==> src/rtl/alu_arbiter.sv <==
// Two-requester ALU front end: round-robin arbitration into a single-entry result slot.
// An accepted operation is evaluated combinationally and registered, giving one cycle of latency.
module alu_arbiter #(
    parameter int WIDTH = 4
) (
    input  logic                    clk,
    input  logic                    rst,
    input  logic                    req0_valid,
    output logic                    req0_ready,
    input  logic [3:0]              req0_op,
    input  logic signed [WIDTH-1:0] req0_a,
    input  logic [WIDTH-1:0]        req0_b,
    input  logic                    req1_valid,
    output logic                    req1_ready,
    input  logic [3:0]              req1_op,
    input  logic signed [WIDTH-1:0] req1_a,
    input  logic [WIDTH-1:0]        req1_b,
    output logic                    rsp_valid,
    input  logic                    rsp_ready,
    output logic [WIDTH:0]          rsp_data,
    output logic                    rsp_id,
    output logic                    rsp_err
);

    localparam logic [3:0] OP_AND = 4'd0;
    localparam logic [3:0] OP_OR  = 4'd1;
    localparam logic [3:0] OP_ADD = 4'd2;
    localparam logic [3:0] OP_SUB = 4'd3;
    localparam logic [3:0] OP_LT  = 4'd4;
    localparam logic [3:0] OP_LE  = 4'd5;
    localparam logic [3:0] OP_EQ  = 4'd6;
    localparam logic [3:0] OP_NE  = 4'd7;
    localparam logic [3:0] OP_GT  = 4'd8;
    localparam logic [3:0] OP_GE  = 4'd9;
    localparam logic [3:0] OP_SHL = 4'd10;
    localparam logic [3:0] OP_SHR = 4'd11;

    localparam logic [WIDTH:0] SHL_LIM = (WIDTH+1)'(WIDTH + 1);
    localparam logic [WIDTH:0] SHR_LIM = (WIDTH+1)'(WIDTH);

    // Returns {err, result}; result is the exact WIDTH+1-bit value.
    function automatic logic [WIDTH+1:0] alu_eval(
        input logic [3:0]              op,
        input logic signed [WIDTH-1:0] a,
        input logic [WIDTH-1:0]        b
    );
        logic signed [WIDTH:0]   a_x;
        logic signed [WIDTH:0]   b_x;
        logic signed [WIDTH-1:0] b_s;
        logic [WIDTH:0]          b_w;
        logic [WIDTH:0]          res;
        logic                    err;
        a_x = {a[WIDTH-1], a};
        b_x = {b[WIDTH-1], b};
        b_s = signed'(b);
        b_w = {1'b0, b};
        res = '0;
        err = 1'b0;
        case (op)
            OP_AND: res = {1'b0, a & b_s};
            OP_OR:  res = {1'b0, a | b_s};
            OP_ADD: res = a_x + b_x;
            OP_SUB: res = a_x - b_x;
            OP_LT:  res = {{WIDTH{1'b0}}, (a <  b_s)};
            OP_LE:  res = {{WIDTH{1'b0}}, (a <= b_s)};
            OP_EQ:  res = {{WIDTH{1'b0}}, (a == b_s)};
            OP_NE:  res = {{WIDTH{1'b0}}, (a != b_s)};
            OP_GT:  res = {{WIDTH{1'b0}}, (a >  b_s)};
            OP_GE:  res = {{WIDTH{1'b0}}, (a >= b_s)};
            OP_SHL: begin
                if (b_w >= SHL_LIM) res = '0;
                else                res = a_x << b;
            end
            OP_SHR: begin
                if (b_w >= SHR_LIM) res = {(WIDTH+1){a[WIDTH-1]}};
                else                res = a_x >>> b;
            end
            default: err = 1'b1;
        endcase
        return {err, res};
    endfunction

    logic                    slot_free;
    logic                    last_grant;
    logic                    prio0;
    logic                    grant0;
    logic                    grant1;
    logic                    vld_p0;
    logic [3:0]              op_p0;
    logic signed [WIDTH-1:0] a_p0;
    logic [WIDTH-1:0]        b_p0;
    logic [WIDTH+1:0]        eval_p0;

    logic                    vld_p1;
    logic [WIDTH:0]          data_p1;
    logic                    id_p1;
    logic                    err_p1;

    // Stage p0: arbitration and operand select; readiness never looks at the requester's own valid.
    always_comb begin
        slot_free  = !vld_p1 || rsp_ready;
        prio0      = last_grant;
        req0_ready = !rst && slot_free && (prio0 || !req1_valid);
        req1_ready = !rst && slot_free && (!prio0 || !req0_valid);
        grant0     = req0_valid && req0_ready;
        grant1     = req1_valid && req1_ready;
        vld_p0     = grant0 || grant1;
        op_p0      = grant1 ? req1_op : req0_op;
        a_p0       = grant1 ? req1_a  : req0_a;
        b_p0       = grant1 ? req1_b  : req0_b;
        eval_p0    = alu_eval(op_p0, a_p0, b_p0);
    end

    // Stage p1: result slot; reset clears data too so the output is deterministic.
    always_ff @(posedge clk) begin
        if (rst) begin
            vld_p1     <= 1'b0;
            data_p1    <= '0;
            id_p1      <= 1'b0;
            err_p1     <= 1'b0;
            last_grant <= 1'b1;
        end else if (vld_p0) begin
            vld_p1     <= 1'b1;
            data_p1    <= eval_p0[WIDTH:0];
            id_p1      <= grant1;
            err_p1     <= eval_p0[WIDTH+1];
            last_grant <= grant1;
        end else if (rsp_ready) begin
            vld_p1     <= 1'b0;
        end
    end

    assign rsp_valid = vld_p1;
    assign rsp_data  = data_p1;
    assign rsp_id    = id_p1;
    assign rsp_err   = err_p1;

endmodule

==> config.mk <==
export PLATFORM = ihp-sg13g2
export DESIGN_NAME = alu_arbiter
export DESIGN_NICKNAME = d
export VERILOG_FILES = /design/src/rtl/alu_arbiter.sv
export SDC_FILE = /design/constraint.sdc
export NUM_CORES = 1
export LEC_CHECK = 0
export ABC_AREA = 1
export BUFFER_PORTS_ARGS = -buffer_cell sg13g2_buf_2
export CORE_MARGIN = 25
export CORE_UTILIZATION = 25
export DETAILED_ROUTE_END_ITERATION = 6
export SLEW_MARGIN = 20
export SYNTH_ARGS = -nofsm -noshare
export SYNTH_HDL_FRONTEND = slang
export SYNTH_SLANG_ARGS = --single-unit
export TNS_END_PERCENT = 50
==> constraint.sdc <==
create_clock -name clk -period 1.93 [get_ports clk]
set_clock_uncertainty 0.05 [all_clocks]
set_input_delay 0.193 -clock clk [delete_from_list [all_inputs] [get_ports clk]]
set_output_delay 0.193 -clock clk [all_outputs]
set_load 0.005 [all_outputs]
==> flow_metrics.tcl, run 1 <==
set metrics [dict create \
    final_area_mm2 0.003048 \
    worst_ep_arrival_time_ns 1.69 \
    cts_max_path_buffers 2 \
    tightest_slew_ns 0.3820 \
    worst_setup_path_startpoint "rsp_valid" \
    die_area_mm2 0.02288 \
    drt_pass1_iterations 4 \
    grt.total_usage_pct 3.708 \
    count_of_standard_cell_rows 26 \
    report.final.setup_viol 0 \
    power.ir.vdd_worst_v 0.002873 \
    routed-via-count 1671 \
    chipHeight_um 151.3 \
    leakagePower_nw 436.4 \
    drc 0 \
    grt_first_pass_wirelength_um 10090 \
    fin_worst_hold_slack_ns 0.1509 \
    dpl.cell_count 306 \
    area.growth.synth_to_final_pct 18.90 \
    antenna-diode-count 0 \
    classification_of_the_worst_slack_hold_path "primary input to flip-flop" \
    core-area_mm2 0.009907 \
    rsz0062_at_grt "no" \
    path_max_fanout 8 \
    global_route.usage.metal3_pct 6.317 \
    cpLargestDelayFamily "simple AND/OR/NAND/NOR gates" \
    finalCoreUtilization_pct 30.77 \
    initial_util_pct 25.88 \
    slew-limit-headroom_pct 84.77 \
    final-hold-violation-count 0 \
    cts.reportedPaths.clkPinSlew_ns 0.04 \
    non_filler_cells_final 310 \
    critical_path.startpoint_type "flip-flop" \
    timing.critical_path.slowest_stage_cell "dfrbpq_1" \
    die_w_um 151.3 \
    tapCellCount 0 \
    drt-wirelength-per-cell_um 19.90 \
    grt_start_max_net_pins 9 \
    post_cts_resized 0 \
    timing.final.max_slew_violations 0 \
    ys_types 25 \
    fanout_violations 0 \
    timing.critical_path.to_type "flip-flop" \
    crit-reg2reg-capture "rsp_data[0]" \
    fin_crit_ns 1.687 \
    syn-cell-area_mm2 0.002564 \
    avgSynthCellArea_um2 10.09 \
    gr-total-overflow 0 \
    longest_individual_stage_delay_on_the_worst_path_ns 0.19 \
    grt.metal4_usage_pct 0.07779 \
    hold_end "rsp_valid" \
    worst_ep_required_ns 1.93 \
    synth_seq_cells 9 \
    drv_cap 0 \
    worst-r2r-setup-slack_ns 0.24 \
    cpMostUsedCell "nand2_1" \
    routabilityCongestion 0.4921 \
    worst_hold_path.num_cells 2 \
    number_of_global_route_vias_before_repair 1716 \
    clock_latency_ns 0.17 \
    global_route.usage.metal2_pct 8.693 \
    placement.io_buffers 38 \
    worst_r2r_path_depth 17 \
    io_pins 39 \
    post-route-period-util_pct 87.41 \
    postRouteWirelength_um 6170 \
    powerDensity_mw_per_mm2 209.1 \
    synth.yosys.seq_area_share_pct 17.20 \
    fin_setup_tns_ns 0 \
    globalRoute.busiestLayer "Metal2" \
    filler_cell_count 715 \
    r2r-start "rsp_valid" \
    num-nets-final 340 \
    path_buf_inv 4 \
    synth_ff_type "dfrbpq_1" \
    path_cells "nand2_2, nand4_1, buf_1, buf_2, buf_1, nand2_1, nand2_2, inv_1, nand2_1, nand2_2, nor2_2, nand2_1, nand2_1, nand2_1, a21oi_2, nand2_2, a21oi_2" \
    postSynthCellCount 254 \
    drtIter0Drc 88 \
    cts_made_buffers 3 \
    post-dp-hpwl_um 5517 \
    route.detailed.vias_per_inst 5.390 \
    run_status "complete, no violations" \
    worst_hold_startpoint "rst" \
    synth.yosys.warnings 1 \
    postCtsSetupRepairBufs 0 \
    max_freq_ghz 0.5928 \
    ant_nets 0 \
    cts_max_level 1 \
    antenna_found_initial 0 \
    placed_area_mm2 0.002999 \
    numClockSinks 9 \
    timing.setup.critical_path_class "flip-flop to flip-flop" \
    cts_tree "built" \
    post_route_cells_drive_above_1_share_pct 28.39 \
    ctsRootBufferMaster "buf_4" \
    cts_hold_repair.buffers 0 \
]
==> cells by family (layout without fill, tap and decap cells) <==
logic type	count (synthesis)	after routing	synth area share, %
AOI/OAI and AO/OA	37	37	13.94
xor gates and xnor gates	5	5	2.831
buffers and inverters	36	84	10.47
DFF	9	9	17.20
other	1	9	0.2831
and+or+nand+nor	166	166	55.27
==> area by class of cell <==
cell class | instances | area [um2] | share of cell area (%)
Multi-Input combinational cell | 208 | 1847 | 60.60
Timing Repair Buffer | 49 | 459.0 | 15.06
Sequential cell | 9 | 440.9 | 14.46
Inverter | 31 | 186.9 | 6.131
Tie cell | 9 | 65.32 | 2.143
Clock buffer | 3 | 43.55 | 1.429
Clock inverter | 1 | 5.443 | 0.1786
==> how the worst max path moves through the flow <==
stage               cells after the start  slack, ns     endpoint
CTS                                    17       0.23  rsp_data[0]
finish                                 17       0.24  rsp_data[0]
detailed placement                     17       0.14  rsp_data[0]
floorplan                              15       0.50  rsp_data[0]
global route                           17      0.007  rsp_data[0]
global placement                       17       0.19  rsp_data[0]
==> stage by stage <==
stage	setup WS, ns	power [mW]
6_report	0.2431	0.6374
5_1_grt	0.006749	0.6854
4_1_cts	0.2290	0.6418
3_5_place_dp	0.1420	0.5389
3_3_place_gp	0.1889	0.5336
2_1_floorplan	0.5017	0.4553
==> cell usage in the layout, fill, tap and decap left out <==
cell type / n
nand2b_1: 6
tiehi: 9
buf_4: 3
nand3b_1: 1
nand2_2: 24
a21oi_1: 17
xnor2_1: 4
inv_2: 3
inv_1: 28
nor2b_1: 4
nor3_2: 2
dfrbpq_1: 9
xor2_1: 1
o21ai_1: 16
buf_8: 2
nand3_1: 12
nand2b_2: 3
inv_8: 1
nor3_1: 3
nor2_2: 7
buf_2: 39
a21oi_2: 4
nor2_1: 23
nand2_1: 78
buf_1: 8
nand4_1: 2
and2_1: 1
==> sequential cells by signal, summed over array words and instances, names as in the netlist <==
name and cells:
rsp_valid 1, rsp_err 1, rsp_data 5, last_grant 1, rsp_id 1
==> power breakdown <==
part           total [mW]  internal [mW]  switching (mW)
Clock               0.101         0.0585          0.0424
Combinational       0.257          0.100           0.157
Sequential          0.279          0.273         0.00619
==> per-layer routing <==
| layer | wire length, um | part of all wire (%) |
|---|---|---|
| Metal5 | 0 | 0 |
| Metal3 | 2859 | 46 |
| Metal2 | 3112 | 50 |
| Metal4 | 199 | 3.2 |
==> Yosys cell counts (3+ instances only) <==
master / count / area (um2)
a21oi_1: 17 / 154.2
nor3_1: 3 / 27.22
nor2_1: 23 / 166.9
nor2_2: 7 / 76.20
nand2_1: 78 / 566.1
nor2b_1: 4 / 36.29
nand2_2: 24 / 261.3
nand3_1: 12 / 108.9
inv_1: 27 / 147.0
nand2b_1: 6 / 54.43
o21ai_1: 16 / 145.2
dfrbpq_1: 9 / 440.9
a21oi_2: 4 / 58.06
nand2b_2: 3 / 43.55
xnor2_1: 4 / 58.06
inv_2: 3 / 21.77
buf_4: 4 / 58.06
No activity file was read; power rests on OpenSTA's default activity.
==> run 2: changes to the inputs <==
RECOVER_POWER = 100   (was default)
==> run 2 against run 1 <==
  * Global-route usage did not move
  * Non-clock buffer count stayed put
  * Utilization shrank 0.20 points
  * Total power down 0.76%
  * Clock power is essentially flat
  * Sequential share of layout area up 0.095 points
  * Via count is 0.24% lower
  * Worst setup slack worse by 0.0020 ns
  * Largest power group unchanged
==> flow_metrics.tcl, run 2 (same netlist as run 1, synthesis figures left out) <==
set metrics [dict create \
    wire_length_the_detailed_router_placed_on_metal2_um 3103 \
    hold_end "rsp_valid" \
    cts_max_level 1 \
    post-route-period-util_pct 87.51 \
    drtIter0Drc 93 \
    worst_hold_startpoint "rst" \
    tightest_slew_ns 0.3819 \
    tapCellCount 0 \
    powerDensity_mw_per_mm2 208.9 \
    postCtsSetupRepairBufs 0 \
    crit-reg2reg-capture "rsp_data[0]" \
    worst_hold_path.num_cells 2 \
    drc 0 \
    route.detailed.vias_per_inst 5.377 \
    chipHeight_um 151.3 \
    initial_util_pct 25.88 \
    cts.reportedPaths.clkPinSlew_ns 0.04 \
    power.sequential.fraction_pct 44.0 \
    worst-r2r-setup-slack_ns 0.24 \
    grt_first_pass_wirelength_um 10090 \
    final-hold-violation-count 0 \
    metal4_routed_length_um 199 \
    die_w_um 151.3 \
    route.metal3.wl_um 2850 \
    mostFrequentLayoutCell "nand2_1" \
    number_of_global_route_vias_before_repair 1716 \
    count_of_standard_cell_rows 26 \
    slew-limit-headroom_pct 84.77 \
    path_max_fanout 8 \
    power.ir.vdd_worst_v 0.002873 \
    classification_of_the_worst_slack_hold_path "primary input to flip-flop" \
    run_status "complete, no violations" \
    cts_made_buffers 3 \
    fin_setup_tns_ns 0 \
    cts_max_path_buffers 2 \
    antenna_found_initial 0 \
    drv_cap 0 \
    fin_worst_hold_slack_ns 0.1503 \
    power_switching_mw 0.2044 \
    die_area_mm2 0.02288 \
    ant_nets 0 \
    filler_cell_count 718 \
    pwr-share-comb_pct 39.9 \
    postRouteWirelength_um 6152 \
    numClockSinks 9 \
    clock_latency_ns 0.17 \
    critical_path.startpoint_type "flip-flop" \
    cts_hold_repair.buffers 0 \
    worst_ep_arrival_time_ns 1.69 \
    timing.critical_path.to_type "flip-flop" \
    r2r-start "rsp_valid" \
    postLayoutSetupSlackWorst_ns 0.2411 \
    rsz0062_at_grt "no" \
    cts_tree "built" \
    area.growth.synth_to_final_pct 18.12 \
    post-dp-hpwl_um 5517 \
    timing.setup.critical_path_class "flip-flop to flip-flop" \
    mostFrequentLayoutCells "nand2_1, buf_2, inv_1, nand2_2, nor2_1" \
    largest_register_ffs 5 \
    max_freq_ghz 0.5921 \
    power.clock.fraction_pct 16.0 \
    leakagePower_nw 436.8 \
    drt_pass1_iterations 4 \
    cell_internal_pwr_mw 0.4278 \
    fin_crit_ns 1.689 \
    core-area_mm2 0.009907 \
    gr-total-overflow 0 \
    drt-wirelength-per-cell_um 19.85 \
    routed-via-count 1667 \
    sw_frac_of_total_pct 32.31 \
    grt.total_usage_pct 3.708 \
    ctsRootBufferMaster "buf_4" \
    fanout_violations 0 \
    antenna-diode-count 0 \
    worst_r2r_path_depth 15 \
    routabilityCongestion 0.4921 \
    post_cts_resized 0 \
    num-nets-final 340 \
    report.final.setup_viol 0 \
    worst_ep_required_ns 1.93 \
    grt_start_max_net_pins 9 \
    timing.final.max_slew_violations 0 \
    post_route_cells_drive_above_1_share_pct 25.16 \
    io_pins 39 \
    detailedPlace.worstSlack_ns 0.1420 \
    placement.io_buffers 38 \
]
-- run 2: per-stage QoR --
step / instances / utilization (%) / cell area, um2 / power, mW
final: 310 / 30.57 / 3028 / 0.6326
after floorplan: 262 / - / 2622 / 0.4553
after global routing: 310 / 30.57 / 3028 / 0.6809
after global placement: 306 / 30.27 / 2999 / 0.5336
after detailed placement: 306 / 30.27 / 2999 / 0.5389
after CTS: 310 / 30.77 / 3048 / 0.6418
-- run 2: area by class of cell --
class	instances	area (um2)	area share, %
tie	9	65.32	2.157
inverter	31	186.9	6.171
clock buffer	3	43.55	1.438
clock inverter	1	5.443	0.1797
sequential	9	440.9	14.56
multi-input combinational	208	1843	60.87
timing repair buffer	49	442.7	14.62
-- run 2: per-layer routing --
metal	global-route usage [%]	share of wire, %	vias to the layer above
Metal1	-	-	905
Metal2	8.693	50	722
Metal3	6.317	46	40
Metal4	0.07779	3.2	0
Metal5	0	0	-
-- run 2: worst max-delay path by stage --
stage               startpoint     endpoint  slack, ns  cells after the start
finish               rsp_valid  rsp_data[0]       0.24                     15
global route         rsp_valid  rsp_data[0]       0.02                     17
CTS                  rsp_valid  rsp_data[0]       0.23                     17
detailed placement         rst  rsp_data[0]       0.14                     17
global placement           rst  rsp_data[0]       0.19                     17
floorplan            rsp_ready  rsp_data[0]       0.50                     15
-- run 2: power by group through the flow --
stage / Clock, mW / Combinational [mW] / Sequential [mW]
6_report: 0.101 / 0.253 / 0.279
5_1_grt: 0.114 / 0.286 / 0.280
4_1_cts: 0.104 / 0.258 / 0.279
3_5_place_dp: 0 / 0.257 / 0.282
3_3_place_gp: 0 / 0.251 / 0.282
2_1_floorplan: 0 / 0.175 / 0.281
-- run 2: worst max-delay path, cell delays in order (launching register included) --
cell,delay (ns)
dfrbpq_1,0.18
nand2_2,0.05
nand2_1,0.11
nor3_2,0.18
buf_8,0.14
buf_8,0.08
nand2_2,0.04
nand2_2,0.08
xnor2_1,0.20
nor2_2,0.09
nand2_1,0.08
nand2_1,0.05
nand2_1,0.07
a21oi_2,0.07
nand2_2,0.05
a21oi_2,0.05
==> run 3: changes to the inputs <==
CELL_PAD_IN_SITES_DETAIL_PLACEMENT = 0   (was default)
CELL_PAD_IN_SITES_GLOBAL_PLACEMENT = 1   (was default)
PLACE_DENSITY_LB_ADDON = 0.1   (was default)
==> run 3 against run 2 <==
  * Largest cell class unchanged
  * Design area decreased by 0.48%
  * First-iteration DRC count down 35%
  * Combinational power hardly changed
  * Critical path depth shrank 3
  * Worst setup slack improved by 0.0033 ns
  * Clock power grew 5%
  * Count of clock-buffer cells in the layout is the same
  * Largest power group unchanged
  * Worst hold slack gained 0.0021 ns
  * Total power increased by 0.31%
==> flow_metrics.tcl, run 3 (same netlist as run 1, synthesis figures left out) <==
set metrics [dict create \
    leakagePower_nw 430.5 \
    mostFrequentLayoutCell "nand2_1" \
    cts_max_level 1 \
    globalRoute.busiestLayer "Metal2" \
    cpMostUsedCell "nand2_1" \
    io_pins 39 \
    cts.reportedPaths.clkPinSlew_ns 0.04 \
    grt_first_pass_wirelength_um 10310 \
    global_route.usage.metal2_pct 9.510 \
    global_route.usage.metal3_pct 6.362 \
    cts_hold_repair.buffers 0 \
    timing.setup.critical_path_class "flip-flop to flip-flop" \
    powerDensity_mw_per_mm2 210.6 \
    max_freq_ghz 0.5933 \
    classification_of_the_worst_slack_hold_path "primary input to flip-flop" \
    chipHeight_um 151.3 \
    numClockSinks 9 \
    run_status "complete, no violations" \
    power.ir.vdd_worst_v 0.002551 \
    fin_setup_tns_ns 0 \
    cpLargestDelayFamily "simple AND/OR/NAND/NOR gates" \
    initial_util_pct 25.88 \
    placement.io_buffers 38 \
    drv_cap 0 \
    path_buf_inv 1 \
    path_cells "nand2_1, nand4_1, buf_2, o21ai_1, nand2_2, nor2_2, nand2_2, nand2_1, nand2_1, nand3_1, nor3_1, a21oi_1" \
    cts_tree "built" \
    drt_pass1_iterations 4 \
    clock_latency_ns 0.17 \
    postCtsSetupRepairBufs 0 \
    grt.metal4_usage_pct 0 \
    num-nets-final 341 \
    grt.total_usage_pct 3.883 \
    fanout_violations 0 \
    count_of_standard_cell_rows 26 \
    post-route-period-util_pct 87.34 \
    routed-via-count 1611 \
    die_w_um 151.3 \
    fin_crit_ns 1.686 \
    drt-wirelength-per-cell_um 21.48 \
    mostFrequentLayoutCells "nand2_1, buf_2, inv_1, nand2_2, nor2_1" \
    core-area_mm2 0.009907 \
    gr-total-overflow 0 \
    worst_ep_required_ns 1.93 \
    post_cts_resized 0 \
    area.growth.synth_to_final_pct 17.55 \
    ant_nets 0 \
    timing.critical_path.slowest_stage_cell "o21ai_1" \
    cp.depth 12 \
    worst_r2r_path_depth 12 \
    cts_max_path_buffers 2 \
    timing.critical_path.to_type "flip-flop" \
    report.final.setup_viol 0 \
    route.detailed.vias_per_inst 5.180 \
    placed_area_mm2 0.002985 \
    antenna_found_initial 0 \
    path_max_fanout 8 \
    routabilityCongestion 0.4651 \
    tapCellCount 0 \
    cts_made_buffers 3 \
    timing.final.max_slew_violations 0 \
    grt_start_max_net_pins 9 \
    longest_individual_stage_delay_on_the_worst_path_ns 0.34 \
    tightest_slew_ns 0.3993 \
    postRouteWirelength_um 6680 \
    drtIter0Drc 60 \
    ctsRootBufferMaster "buf_4" \
    drc 0 \
    largest_register_ffs 5 \
    critical_path.startpoint_type "flip-flop" \
    die_area_mm2 0.02288 \
    final-hold-violation-count 0 \
    post-dp-hpwl_um 5905 \
    worst-r2r-setup-slack_ns 0.24 \
    rsz0062_at_grt "no" \
    slew-limit-headroom_pct 84.08 \
    antenna-diode-count 0 \
    worst_ep_arrival_time_ns 1.68 \
    number_of_global_route_vias_before_repair 1673 \
    worst_hold_path.num_cells 2 \
    final_area_mm2 0.003014 \
    post_route_cells_drive_above_1_share_pct 25.40 \
]
==> run 3: cell types whose count changed in the layout (fill, tap and decap cells not counted) <==
cell and change:
buf_2 +2, buf_8 -2, buf_4 +1
==> run 3: routing by layer <==
metal	up-vias	share of wire (%)	routed length [um]
Metal1	900	-	-
Metal2	698	53	3507
Metal3	13	46	3049
Metal4	0	1.8	123
Metal5	-	0	0
==> run 3: layout make-up <==
cell class,instances,area [um2]
clock buffers,3,43.55
clock inverters,1,5.443
fillers,742,6893
inverters,31,186.9
multi-input cells,208,1843
flip-flops and latches,9,440.9
tie cells,9,65.32
repair buffers,50,428.2
==> run 3: power by group <==
group          switching, mW  internal (mW)
Combinational          0.156         0.0952
Sequential           0.00536          0.273
Clock                 0.0465         0.0586
==> run 3: metrics by stage <==
| step | power [mW] | utilization (%) | setup WS, ns | hold slack (ns) | instances |
|---|---|---|---|---|---|
| 2_1_floorplan | 0.4553 | - | 0.5017 | 0.1957 | 262 |
| 3_5_place_dp | 0.5415 | 30.13 | 0.1288 | 0.2406 | 307 |
| 4_1_cts | 0.6481 | 30.62 | 0.2266 | 0.1493 | 311 |
| 3_3_place_gp | 0.5460 | 30.13 | 0.1045 | 0.2394 | 307 |
| 5_1_grt | 0.6848 | 30.42 | 0.02549 | 0.1544 | 311 |
| 6_report | 0.6346 | 30.42 | 0.2444 | 0.1524 | 311 |
==> run 3: worst paths after layout <==
| kind | startpoint | end |
|---|---|---|
| max | rsp_valid | rsp_data[2] |
| min | rst | rsp_id |
| max reg2reg | rsp_valid | rsp_data[2] |
| min reg2reg | rsp_id | rsp_id |
==> run 3: worst register-to-register path: cells and delay by family, from the launching register on <==
family / cells / stage delay [ns]
simple gates: 9 / 0.77
compound gates: 2 / 0.40
flops: 1 / 0.18
buf+inv: 1 / 0.14
